$ cat src/rtl/watch_key_ctrl_if.sv
// Control bundle from the key sequencer to the watch/stopwatch datapath.
// All signals are registered by the sequencer; the datapath only listens.
interface watch_key_ctrl_if;
   logic [1:0] mode;
   logic [1:0] set_digit;
   logic       set_inc;
   logic       tmr_run;
   logic       tmr_clr;

   modport master (output mode, output set_digit, output set_inc, output tmr_run, output tmr_clr);
   modport slave  (input  mode, input  set_digit, input  set_inc, input  tmr_run, input  tmr_clr);
endinterface

$ cat src/rtl/watch_key_ctrl.sv
// Key sequencer: sync + debounce two keys, classify short/long/chord, drive mode FSM.
// Latency: raw edge to debounced flip 2+DEBOUNCE_CYC cycles, event to output 1 cycle; no backpressure.
module watch_key_ctrl #(
   parameter int CLK_HZ          = 50_000_000,
   parameter int DEBOUNCE_CYC    = CLK_HZ / 50,
   parameter int LONG_CYC        = CLK_HZ,
   parameter int SET_TIMEOUT_CYC = CLK_HZ * 10
) (
   input  logic clk,
   input  logic rst_n,
   input  logic key_1_n,
   input  logic key_2_n,
   watch_key_ctrl_if.master ctl
);
   localparam int DBW = $clog2(DEBOUNCE_CYC) + 1;
   localparam int HW  = $clog2(LONG_CYC) + 1;
   localparam int IW  = $clog2(SET_TIMEOUT_CYC) + 1;

   localparam logic [DBW-1:0] DB_LAST   = DBW'(DEBOUNCE_CYC - 1);
   localparam logic [HW-1:0]  LONG_MAX  = HW'(LONG_CYC);
   localparam logic [HW-1:0]  LONG_M1   = HW'(LONG_CYC - 1);
   localparam logic [IW-1:0]  IDLE_LAST = IW'(SET_TIMEOUT_CYC - 1);

   localparam logic [1:0] ST_WATCH = 2'd0;
   localparam logic [1:0] ST_SET   = 2'd1;
   localparam logic [1:0] ST_TIMER = 2'd2;

   logic [1:0]     sync_a, sync_b;
   logic [1:0]     pk;
   logic [1:0]     db;
   logic [1:0]     armed;
   logic [1:0]     kp, kp_q, rel;
   logic [DBW-1:0] db_cnt [2];
   logic [HW-1:0]  hold_cnt;
   logic           chord;
   logic [IW-1:0]  idle_cnt;

   logic [1:0] state;
   logic [1:0] set_digit;
   logic       set_inc, tmr_run, tmr_clr;

   logic hold_hit, chord_now;
   logic k1_short, k2_short, k1_long, k2_long, chord_long, any_evt;

   // Synchroniser resets to "pressed" so a key held through reset never looks
   // released, which keeps it unarmed until a real release is observed.
   always_ff @(posedge clk or negedge rst_n) begin
      if (!rst_n) begin
         sync_a <= 2'b00;
         sync_b <= 2'b00;
      end else begin
         sync_a <= {key_2_n, key_1_n};
         sync_b <= sync_a;
      end
   end

   assign pk = ~sync_b;

   always_ff @(posedge clk or negedge rst_n) begin
      if (!rst_n) begin
         db    <= 2'b00;
         armed <= 2'b00;
         kp_q  <= 2'b00;
         for (int i = 0; i < 2; i++) db_cnt[i] <= '0;
      end else begin
         kp_q <= kp;
         for (int i = 0; i < 2; i++) begin
            if (pk[i] == db[i]) begin
               db_cnt[i] <= '0;
            end else if (db_cnt[i] == DB_LAST) begin
               db[i]     <= pk[i];
               db_cnt[i] <= '0;
            end else begin
               db_cnt[i] <= db_cnt[i] + 1'b1;
            end
            if (!db[i] && !pk[i]) armed[i] <= 1'b1;
         end
      end
   end

   assign kp  = db & armed;
   assign rel = kp_q & ~kp;

   always_ff @(posedge clk or negedge rst_n) begin
      if (!rst_n) begin
         hold_cnt <= '0;
         chord    <= 1'b0;
      end else begin
         if (kp == 2'b00) begin
            hold_cnt <= '0;
            chord    <= 1'b0;
         end else begin
            if (hold_cnt != LONG_MAX) hold_cnt <= hold_cnt + 1'b1;
            if (kp == 2'b11) chord <= 1'b1;
         end
      end
   end

   // Hold saturates at LONG_CYC, so the long events and the short-release
   // qualification (hold below LONG_CYC) each happen at most once per press.
   assign hold_hit   = (kp != 2'b00) && (hold_cnt == LONG_M1);
   assign chord_now  = chord | (&kp);
   assign k1_long    = hold_hit & kp[0] & ~chord_now;
   assign k2_long    = hold_hit & kp[1] & ~chord_now;
   assign chord_long = hold_hit & chord_now;
   assign k1_short   = rel[0] & (hold_cnt != LONG_MAX) & ~chord;
   assign k2_short   = rel[1] & (hold_cnt != LONG_MAX) & ~chord;
   assign any_evt    = k1_short | k2_short | k1_long | k2_long | chord_long;

   always_ff @(posedge clk or negedge rst_n) begin
      if (!rst_n) begin
         state     <= ST_WATCH;
         set_digit <= 2'd0;
         set_inc   <= 1'b0;
         tmr_run   <= 1'b0;
         tmr_clr   <= 1'b0;
         idle_cnt  <= '0;
      end else begin
         set_inc <= 1'b0;
         tmr_clr <= 1'b0;
         case (state)
            ST_WATCH: begin
               if (k1_long) begin
                  state <= ST_TIMER;
               end else if (chord_long) begin
                  state     <= ST_SET;
                  set_digit <= 2'd0;
                  idle_cnt  <= '0;
               end
            end
            ST_SET: begin
               if (k1_long || chord_long) begin
                  state <= ST_WATCH;
               end else if (!any_evt && idle_cnt == IDLE_LAST) begin
                  state <= ST_WATCH;
               end else begin
                  if (k1_short) set_digit <= set_digit + 2'd1;
                  if (k2_short) set_inc <= 1'b1;
                  idle_cnt <= any_evt ? '0 : idle_cnt + 1'b1;
               end
            end
            ST_TIMER: begin
               if (k1_long) begin
                  state   <= ST_WATCH;
                  tmr_run <= 1'b0;
               end else if (k1_short) begin
                  tmr_clr <= 1'b1;
                  tmr_run <= 1'b0;
               end else if (k2_short) begin
                  tmr_run <= ~tmr_run;
               end
            end
            default: begin
               state   <= ST_WATCH;
               tmr_run <= 1'b0;
            end
         endcase
      end
   end

   assign ctl.mode      = state;
   assign ctl.set_digit = set_digit;
   assign ctl.set_inc   = set_inc;
   assign ctl.tmr_run   = tmr_run;
   assign ctl.tmr_clr   = tmr_clr;
endmodule

$ cat src/flat_wrapper.sv
// flat-port wrapper written by rule: the top's interface ports become plain ports
module watch_key_ctrl_flat 
#(
   parameter int CLK_HZ          = 50_000_000,
   parameter int DEBOUNCE_CYC    = CLK_HZ / 50,
   parameter int LONG_CYC        = CLK_HZ,
   parameter int SET_TIMEOUT_CYC = CLK_HZ * 10
)
  (clk, rst_n, key_1_n, key_2_n, ctl_mode, ctl_set_digit, ctl_set_inc, ctl_tmr_run, ctl_tmr_clr);
  watch_key_ctrl_if ctl_i ();
  input  logic clk;
  input  logic rst_n;
  input  logic key_1_n;
  input  logic key_2_n;
  output wire logic [$bits(ctl_i.mode)-1:0] ctl_mode;
  output wire logic [$bits(ctl_i.set_digit)-1:0] ctl_set_digit;
  output wire logic [$bits(ctl_i.set_inc)-1:0] ctl_set_inc;
  output wire logic [$bits(ctl_i.tmr_run)-1:0] ctl_tmr_run;
  output wire logic [$bits(ctl_i.tmr_clr)-1:0] ctl_tmr_clr;
  assign ctl_mode = ctl_i.mode;
  assign ctl_set_digit = ctl_i.set_digit;
  assign ctl_set_inc = ctl_i.set_inc;
  assign ctl_tmr_run = ctl_i.tmr_run;
  assign ctl_tmr_clr = ctl_i.tmr_clr;
  watch_key_ctrl #(.CLK_HZ(CLK_HZ), .DEBOUNCE_CYC(DEBOUNCE_CYC), .LONG_CYC(LONG_CYC), .SET_TIMEOUT_CYC(SET_TIMEOUT_CYC)) u_core (.clk(clk), .rst_n(rst_n), .key_1_n(key_1_n), .key_2_n(key_2_n), .ctl(ctl_i));
endmodule
$ cat config.mk
export PLATFORM = asap7
export DESIGN_NAME = watch_key_ctrl_flat
export DESIGN_NICKNAME = d
export VERILOG_FILES = /design/src/rtl/watch_key_ctrl_if.sv /design/src/rtl/watch_key_ctrl.sv /design/src/flat_wrapper.sv
export SDC_FILE = /design/constraint.sdc
export NUM_CORES = 1
export LEC_CHECK = 0
export ABC_CLOCK_PERIOD_IN_PS = 1290
export BUFFER_PORTS_ARGS = -buffer_cell BUFx2_ASAP7_75t_R
export CAP_MARGIN = 20
export CORE_MARGIN = 1
export CORE_UTILIZATION = 69
export CORNER = WC
export CTS_BUF_LIST = BUFx8_ASAP7_75t_R
export DETAILED_ROUTE_END_ITERATION = 7
export GPL_TIMING_DRIVEN = 0
export PLACE_DENSITY = 0.89
export SYNTH_ARGS = -nofsm -noshare
export SYNTH_HDL_FRONTEND = slang
export SYNTH_SLANG_ARGS = --single-unit
export TNS_END_PERCENT = 100
$ cat constraint.sdc
# times in ps, capacitances in fF
create_clock -name clk -period 1290 [get_ports clk]
set_clock_uncertainty 10 [all_clocks]
set_input_delay 258 -clock clk [delete_from_list [all_inputs] [get_ports clk]]
set_output_delay 258 -clock clk [all_outputs]
set_load 1 [all_outputs]
==> results of run 1 <==
-- final cells by class --
| cell class | instances | area, um^2 | area share, % |
|---|---|---|---|
| flip-flops and latches | 117 | 44.4 | 43.6 |
| multi-input cells | 391 | 40.0 | 39.3 |
| tie cells | 117 | 5.12 | 5.03 |
| clock buffers | 20 | 3.50 | 3.44 |
| inverters | 61 | 2.67 | 2.62 |
| well taps | 82 | 2.39 | 2.35 |
| repair buffers | 12 | 1.53 | 1.50 |
| plain buffers | 20 | 1.49 | 1.46 |
| clock inverters | 11 | 0.729 | 0.716 |
-- registers in the layout, indices dropped and copies added, names as in the netlist --
| register | flops |
|---|---|
| u_core.ctl.set_digit | 2 |
| u_core.db | 2 |
| u_core.db_cnt | 42 |
| u_core.sync_a | 2 |
| u_core.armed | 2 |
| u_core.ctl.tmr_clr | 1 |
| u_core.ctl.tmr_run | 1 |
| u_core.hold_cnt | 27 |
| u_core.ctl.set_inc | 1 |
| u_core.chord | 1 |
| u_core.ctl.mode | 2 |
| u_core.sync_b | 2 |
| u_core.kp_q | 2 |
| u_core.idle_cnt | 30 |
-- layer usage --
layer	up-vias	global-route usage, %	part of all wire (%)
M7	-	0	0
M6	0	0	0
M5	0	2.78	1.4
M4	21	3.20	9.8
M3	362	21.7	53
M2	3340	24.4	36
M1	2227	-	-
-- metrics by stage --
step | instance area [um^2] | std cells | utilization, %
after floorplan | 93.6 | 706 | -
after global placement | 96.7 | 798 | 77.4
after detailed placement | 97.5 | 800 | 78.1
after CTS | 102 | 831 | 81.5
after global routing | 102 | 831 | 81.5
final | 102 | 831 | 81.5
-- power groups by stage --
stage               Sequential (uW)  Combinational, uW  Clock (uW)
finish                         48.5               6.65        74.9
global route                   48.4               7.10        78.5
CTS                            48.4               6.54        75.2
detailed placement             49.5               6.51           0
global placement               49.5               5.79           0
floorplan                      49.5               4.02           0
-- logic make-up (layout without fill, tap and decap cells) --
kind of cell              count (synthesis)  count (layout)  synth area share, %
AOI/OAI and AO/OA                        72              72                 10.3
xor gates and xnor gates                 23              23                 4.17
other                                     1             117               0.0494
and+or+nand+nor                         296             296                 30.7
DFF                                     117             117                 50.1
buffers and inverters                    81             124                 4.69
-- critical path, stage by stage (launching register included) --
cell,delay (ps)
DFFASRHQNx1,122
OR5x1,107
OR5x1,104
OR4x1,88
OR5x1,102
OR5x1,93
OR2x2,52
XOR2x2,52
AND2x2,28
-- cell usage in the layout (no fill, tap or decap), types with 2 or more instances in the layout --
cell	netlist	final
BUFx8	0	20
BUFx3	2	2
BUFx2	18	27
TIEHIx1	1	117
AND5x1	7	7
AND2x2	33	33
DFFASRHQNx1	117	117
OAI21x1	22	22
OAI22x1	17	17
OR5x1	13	13
OR2x2	25	25
NOR3x1	2	2
OA21x2	5	5
AND4x1	14	14
NAND2x1	55	55
NOR2x1	17	17
OA211x2	9	9
OR3x1	37	37
AND3x1	72	72
XOR2x2	17	17
OA22x2	12	12
XNOR2x2	6	6
OR4x1	20	20
INVx1	61	63
INVx2	0	4
INVx3	0	3
AO21x1	3	3
AOI21x1	2	2
-- final timing paths --
path / startpoint / to / cells past startpoint
worst max-delay path: u_core.hold_cnt[0] / u_core.hold_cnt[24] / 8
worst min-delay path: u_core.sync_a[0] / u_core.sync_b[0] / 1
worst max register to register: u_core.hold_cnt[0] / u_core.hold_cnt[24] / 8
worst min register to register: u_core.sync_a[0] / u_core.sync_b[0] / 1
max in group asynchronous: rst_n / u_core.db_cnt[0] / 2
min in group asynchronous: rst_n / u_core.idle_cnt[18] / 1
==> impl_metrics.py, run 1 <==
metrics = {
    "power_and_ir_drop": {
        "internal-power_uw": 92.2,
        "finalPower_uw": 130,
        "power_frac_seq_pct": 37.3,
        "ir_drop_mv": 1.43,
        "pwr-share-clk_pct": 57.6,
        "p_switching_uw": 36.8,
        "total_leakage_power_uw": 1.06,
        "combPwrFrac_pct": 5.1,
        "power.density_nw_per_um2": 1280,
        "p_sw_share_pct": 28.3,
    },
    "routing": {
        "drt_iter0_drc": 140,
        "wl_per_cell_um": 1.78,
        "first_pass_iters": 4,
        "wl_m4_um": 144,
        "wl_m2_um": 529,
        "ant_nets": 0,
        "routed-via-count": 5950,
        "m3_length_um": 780,
        "totalWireLength_um": 1480,
        "drc": 0,
        "vias_per_cell": 7.16,
    },
    "floorplan": {
        "die_w_um": 13.3,
        "die_y_um": 13.3,
        "core.rowCount": 41,
        "die_area_um2": 178,
        "start_util_pct": 70.9,
        "io_pins": 11,
        "core-area_um2": 125,
    },
    "timing": {
        "setup_viol": 0,
        "finalHoldViolations": 0,
        "fin_ws_ps": 498,
        "tightest_slew_ps": 112,
        "period_share_pct": 61.4,
        "hold_ws_ps": 60.1,
        "setup_tns_ps": 0,
        "rsz0062_at_grt": "false",
        "maxSlewViolCount": 0,
        "relSlewSlack_pct": 64.9,
        "final.min_clock_period_ps": 792,
        "fmax_mhz": 1260,
    },
    "layout": {
        "antenna_cells": 0,
        "area_delta_synth_final_pct": 14.9,
        "fillers": 541,
        "final_nets": 741,
        "drive_above_1_share_pct": 22.6,
    },
    "placement": {
        "place.gp.congestion": 0.535,
        "port-buffer-count": 10,
        "preCtsSetupSlack_ps": 512,
        "dp_hpwl_um": 1030,
    },
    "synth": {
        "ys_seq_area_share_pct": 50.1,
        "ys_seq_elements": 117,
        "synth.most_common_cell": "DFFASRHQNx1",
        "synth_cell_types": 28,
        "postSynthCellCount": 590,
        "synth.area.top_cells": "DFFASRHQNx1, AND3x1, NAND2x1",
        "synthTopCellsByCount": "DFFASRHQNx1, AND3x1, INVx1",
        "synth_largest_area_cell": "DFFASRHQNx1",
        "synth_area_um2": 88.5,
        "synthArstFlopShare_pct": 100,
        "synth-main-ff-cell": "DFFASRHQNx1",
        "netlist.area_leader.share_pct": 50.1,
        "yosys_warnings": 1,
        "synth.avg_cell_area_um2": 0.150,
    },
    "critical_path": {
        "startpoint_type": "register",
        "crit_required_ps": 1339,
        "arrival_ps": 841,
        "rrSetupSlack_ps": 498,
        "cp_max_fo": 6,
        "end_kind": "register",
        "worst-setup-path-type": "register to register",
    },
    "grt": {
        "grt_pass1_wl_um": 2470,
        "grt_remaining_overflow": 0,
        "first_global_vias": 5429,
        "track_usage_pct": 10.5,
        "grt_max_degree": 50,
    },
    "outcome": {
        "outcome": "finished clean",
    },
    "clock_network": {
        "worstSkewPairLatency_ps": 90,
        "clk_pin_slew_ps": 22,
        "numCtsBuffers": 17,
        "htreeDepth": 4,
        "cts_resized": 0,
        "clock-sinks": 117,
        "cts_hold_buf": 0,
        "cts_setup_buffers": 0,
        "tritoncts": "done",
        "clockBufferDepth": 2,
        "root_buffer": "BUFx8",
    },
    "run": {
        "maxCapViolCount": 0,
    },
    "hold_path": {
        "hold_class": "register to register",
    },
}
(Power assumes the default switching activity.)
==> run 2: changes to the inputs <==
--- a/config.mk
+++ b/config.mk
@@ -5,16 +5,17 @@
 export SDC_FILE = /design/constraint.sdc
 export NUM_CORES = 1
 export LEC_CHECK = 0
-export ABC_CLOCK_PERIOD_IN_PS = 1290
+export ABC_AREA = 1
+export ABC_CLOCK_PERIOD_IN_PS = 644
 export BUFFER_PORTS_ARGS = -buffer_cell BUFx2_ASAP7_75t_R
 export CAP_MARGIN = 20
 export CORE_MARGIN = 1
-export CORE_UTILIZATION = 69
+export CORE_UTILIZATION = 58
 export CORNER = WC
 export CTS_BUF_LIST = BUFx8_ASAP7_75t_R
 export DETAILED_ROUTE_END_ITERATION = 7
 export GPL_TIMING_DRIVEN = 0
-export PLACE_DENSITY = 0.89
+export PLACE_DENSITY = 0.8
 export SYNTH_ARGS = -nofsm -noshare
 export SYNTH_HDL_FRONTEND = slang
 export SYNTH_SLANG_ARGS = --single-unit
==> constraint.sdc (replaced) <==
# times in ps, capacitances in fF
create_clock -name clk -period 644 [get_ports clk]
set_clock_uncertainty 10 [all_clocks]
set_input_delay 128.8 -clock clk [delete_from_list [all_inputs] [get_ports clk]]
set_output_delay 128.8 -clock clk [all_outputs]
set_load 1 [all_outputs]
==> run 2 against run 1 <==
Compared with the run above: die area increased by 32%; sequential cell count unchanged; fmax increased by 41%; register-to-register slack got worse by 420 ps; non-clock buffer count decreased by 11; wire length increased by 5.3%; sequential power increased by 99%; first-iteration DRC count decreased by 28%; largest power group unchanged.
==> impl_metrics.py, run 2 <==
metrics = {
    "synth": {
        "synth_largest_area_cell": "DFFASRHQNx1",
        "synthTopCellsByCount": "INVx1, DFFASRHQNx1, NAND2x1",
        "ys_seq_area_share_pct": 43.2,
        "synthArstFlopShare_pct": 100,
        "ys_seq_elements": 117,
        "netlist.area_leader.share_pct": 43.2,
        "synth.most_common_cell": "INVx1",
        "yosys_warnings": 1,
        "postSynthCellCount": 769,
        "synth_cell_types": 32,
        "synth.area.top_cells": "DFFASRHQNx1, NAND2x1, NOR2x1",
        "synth.avg_cell_area_um2": 0.134,
        "synth_area_um2": 103,
        "synth-main-ff-cell": "DFFASRHQNx1",
    },
    "clock_network": {
        "clk_pin_slew_ps": 20,
        "cts_setup_buffers": 0,
        "root_buffer": "BUFx8",
        "htreeDepth": 4,
        "cts_hold_buf": 0,
        "tritoncts": "done",
        "clockBufferDepth": 2,
        "cts_resized": 0,
        "worstSkewPairLatency_ps": 88,
        "numCtsBuffers": 17,
        "clock-sinks": 117,
    },
    "placement": {
        "dp_hpwl_um": 1150,
        "port-buffer-count": 10,
        "place.gp.congestion": 0.558,
    },
    "floorplan": {
        "core.rowCount": 49,
        "start_util_pct": 58.5,
        "die_y_um": 15.3,
        "core-area_um2": 176,
        "io_pins": 11,
        "die_area_um2": 234,
        "die_w_um": 15.3,
    },
    "critical_path": {
        "arrival_ps": 603,
        "end_kind": "register",
        "worst-setup-path-type": "register to register",
        "cp_max_fo": 10,
        "cp-startpoint": "u_core.db[0]",
        "startpoint_type": "register",
        "r2r-start": "u_core.db[0]",
        "crit_required_ps": 685,
    },
    "timing": {
        "relSlewSlack_pct": 49.1,
        "period_share_pct": 87.2,
        "final.min_clock_period_ps": 562,
        "setup_viol": 0,
        "rsz0062_at_grt": "false",
        "maxSlewViolCount": 0,
        "tightest_slew_ps": 163,
        "fmax_mhz": 1780,
        "setup_tns_ps": 0,
        "finalHoldViolations": 0,
    },
    "grt": {
        "grt_remaining_overflow": 0,
        "track_usage_pct": 8.77,
        "grt_max_degree": 49,
        "first_global_vias": 6178,
        "grt_pass1_wl_um": 2710,
    },
    "routing": {
        "vias_per_cell": 6.45,
        "drc": 0,
        "wl_per_cell_um": 1.52,
        "totalWireLength_um": 1550,
        "routed-via-count": 6606,
        "ant_nets": 0,
        "drt_iter0_drc": 101,
        "first_pass_iters": 3,
    },
    "layout": {
        "reg_top3": "u_core.db_cnt x42, u_core.idle_cnt x30, u_core.hold_cnt x27",
        "top_register": "u_core.db_cnt",
        "antenna_cells": 0,
        "final_cell_mix": "INVx1, DFFASRHQNx1, TIEHIx1",
        "final_nets": 920,
        "drive_above_1_share_pct": 15.0,
        "largest_register_ffs": 42,
        "postLayoutCoreUtil_pct": 66.4,
        "final_common_cell": "INVx1",
        "area_delta_synth_final_pct": 13.6,
    },
    "power_and_ir_drop": {
        "power.density_nw_per_um2": 2280,
        "ir_drop_mv": 1.12,
        "total_leakage_power_uw": 1.22,
    },
    "run": {
        "maxCapViolCount": 0,
    },
    "outcome": {
        "outcome": "finished clean",
    },
    "hold_path": {
        "hp-start": "key_2_n",
        "hold_class": "primary input to register",
    },
}
run 2: worst paths after layout:
check | endpoint | slack, ps | cells after the start
worst min register to register | u_core.sync_b[0] | 58 | 1
worst max-delay path | u_core.idle_cnt[18] | 82 | 11
min in group asynchronous | u_core.idle_cnt[6] | 36 | 1
max in group asynchronous | u_core.hold_cnt[15] | 414 | 3
worst min-delay path | u_core.sync_a[1] | 32 | 1
worst max register to register | u_core.idle_cnt[18] | 82 | 11
run 2: area by class of cell:
class / count / area (um^2)
plain buffers: 9 / 0.904
clock buffers: 23 / 4.02
clock inverters: 6 / 0.335
fillers: 973 / 59.0
inverters: 123 / 5.45
multi-input cells: 519 / 52.0
flip-flops and latches: 117 / 44.4
well taps: 98 / 2.86
tie cells: 117 / 5.12
repair buffers: 12 / 1.65
run 2: cells by family after synthesis:
kind of cell	synth area share, %
compound gates	13.4
simple gates	33.6
buf+inv	6.19
other cells	0.0426
flops	43.2
xor+xnor	3.59
run 2: stage by stage:
stage | setup slack, ps | area [um^2] | power [uW] | instances | hold slack, ps
global route | 56.5 | 117 | 274 | 1024 | 25.8
floorplan | 138 | 108 | 106 | 885 | 57.2
finish | 82.3 | 117 | 266 | 1024 | 31.6
global placement | 86.8 | 111 | 110 | 993 | 57.9
CTS | 81.6 | 117 | 267 | 1024 | 28.8
detailed placement | 82.2 | 112 | 112 | 995 | 58.4
run 2: routing by layer:
metal  global-route usage (%)  up-vias  wire, um
M4                       2.45       16       102
M2                       20.8     3722       637
M7                          0        -         0
M3                       17.9      233       798
M6                          0        0         0
M5                       1.81        0        16
M1                          -     2635         -
run 2: power by group:
part	switching (uW)	internal, uW	leakage, uW
Clock	60.2	95.6	0.0798
Combinational	9.47	3.12	0.924
Sequential	0.736	95.3	0.216
run 2: critical path, stage by stage, from the launching register on:
cell	delay, ps
DFFASRHQNx1	116
NOR2x2	49
NOR2x2	41
INVx4	30
NAND2x2	25
NOR2x2	24
NAND3x2	34
NOR3x1	41
AOI21x1	59
BUFx6f	54
NAND2x1	21
OAI21x1	14
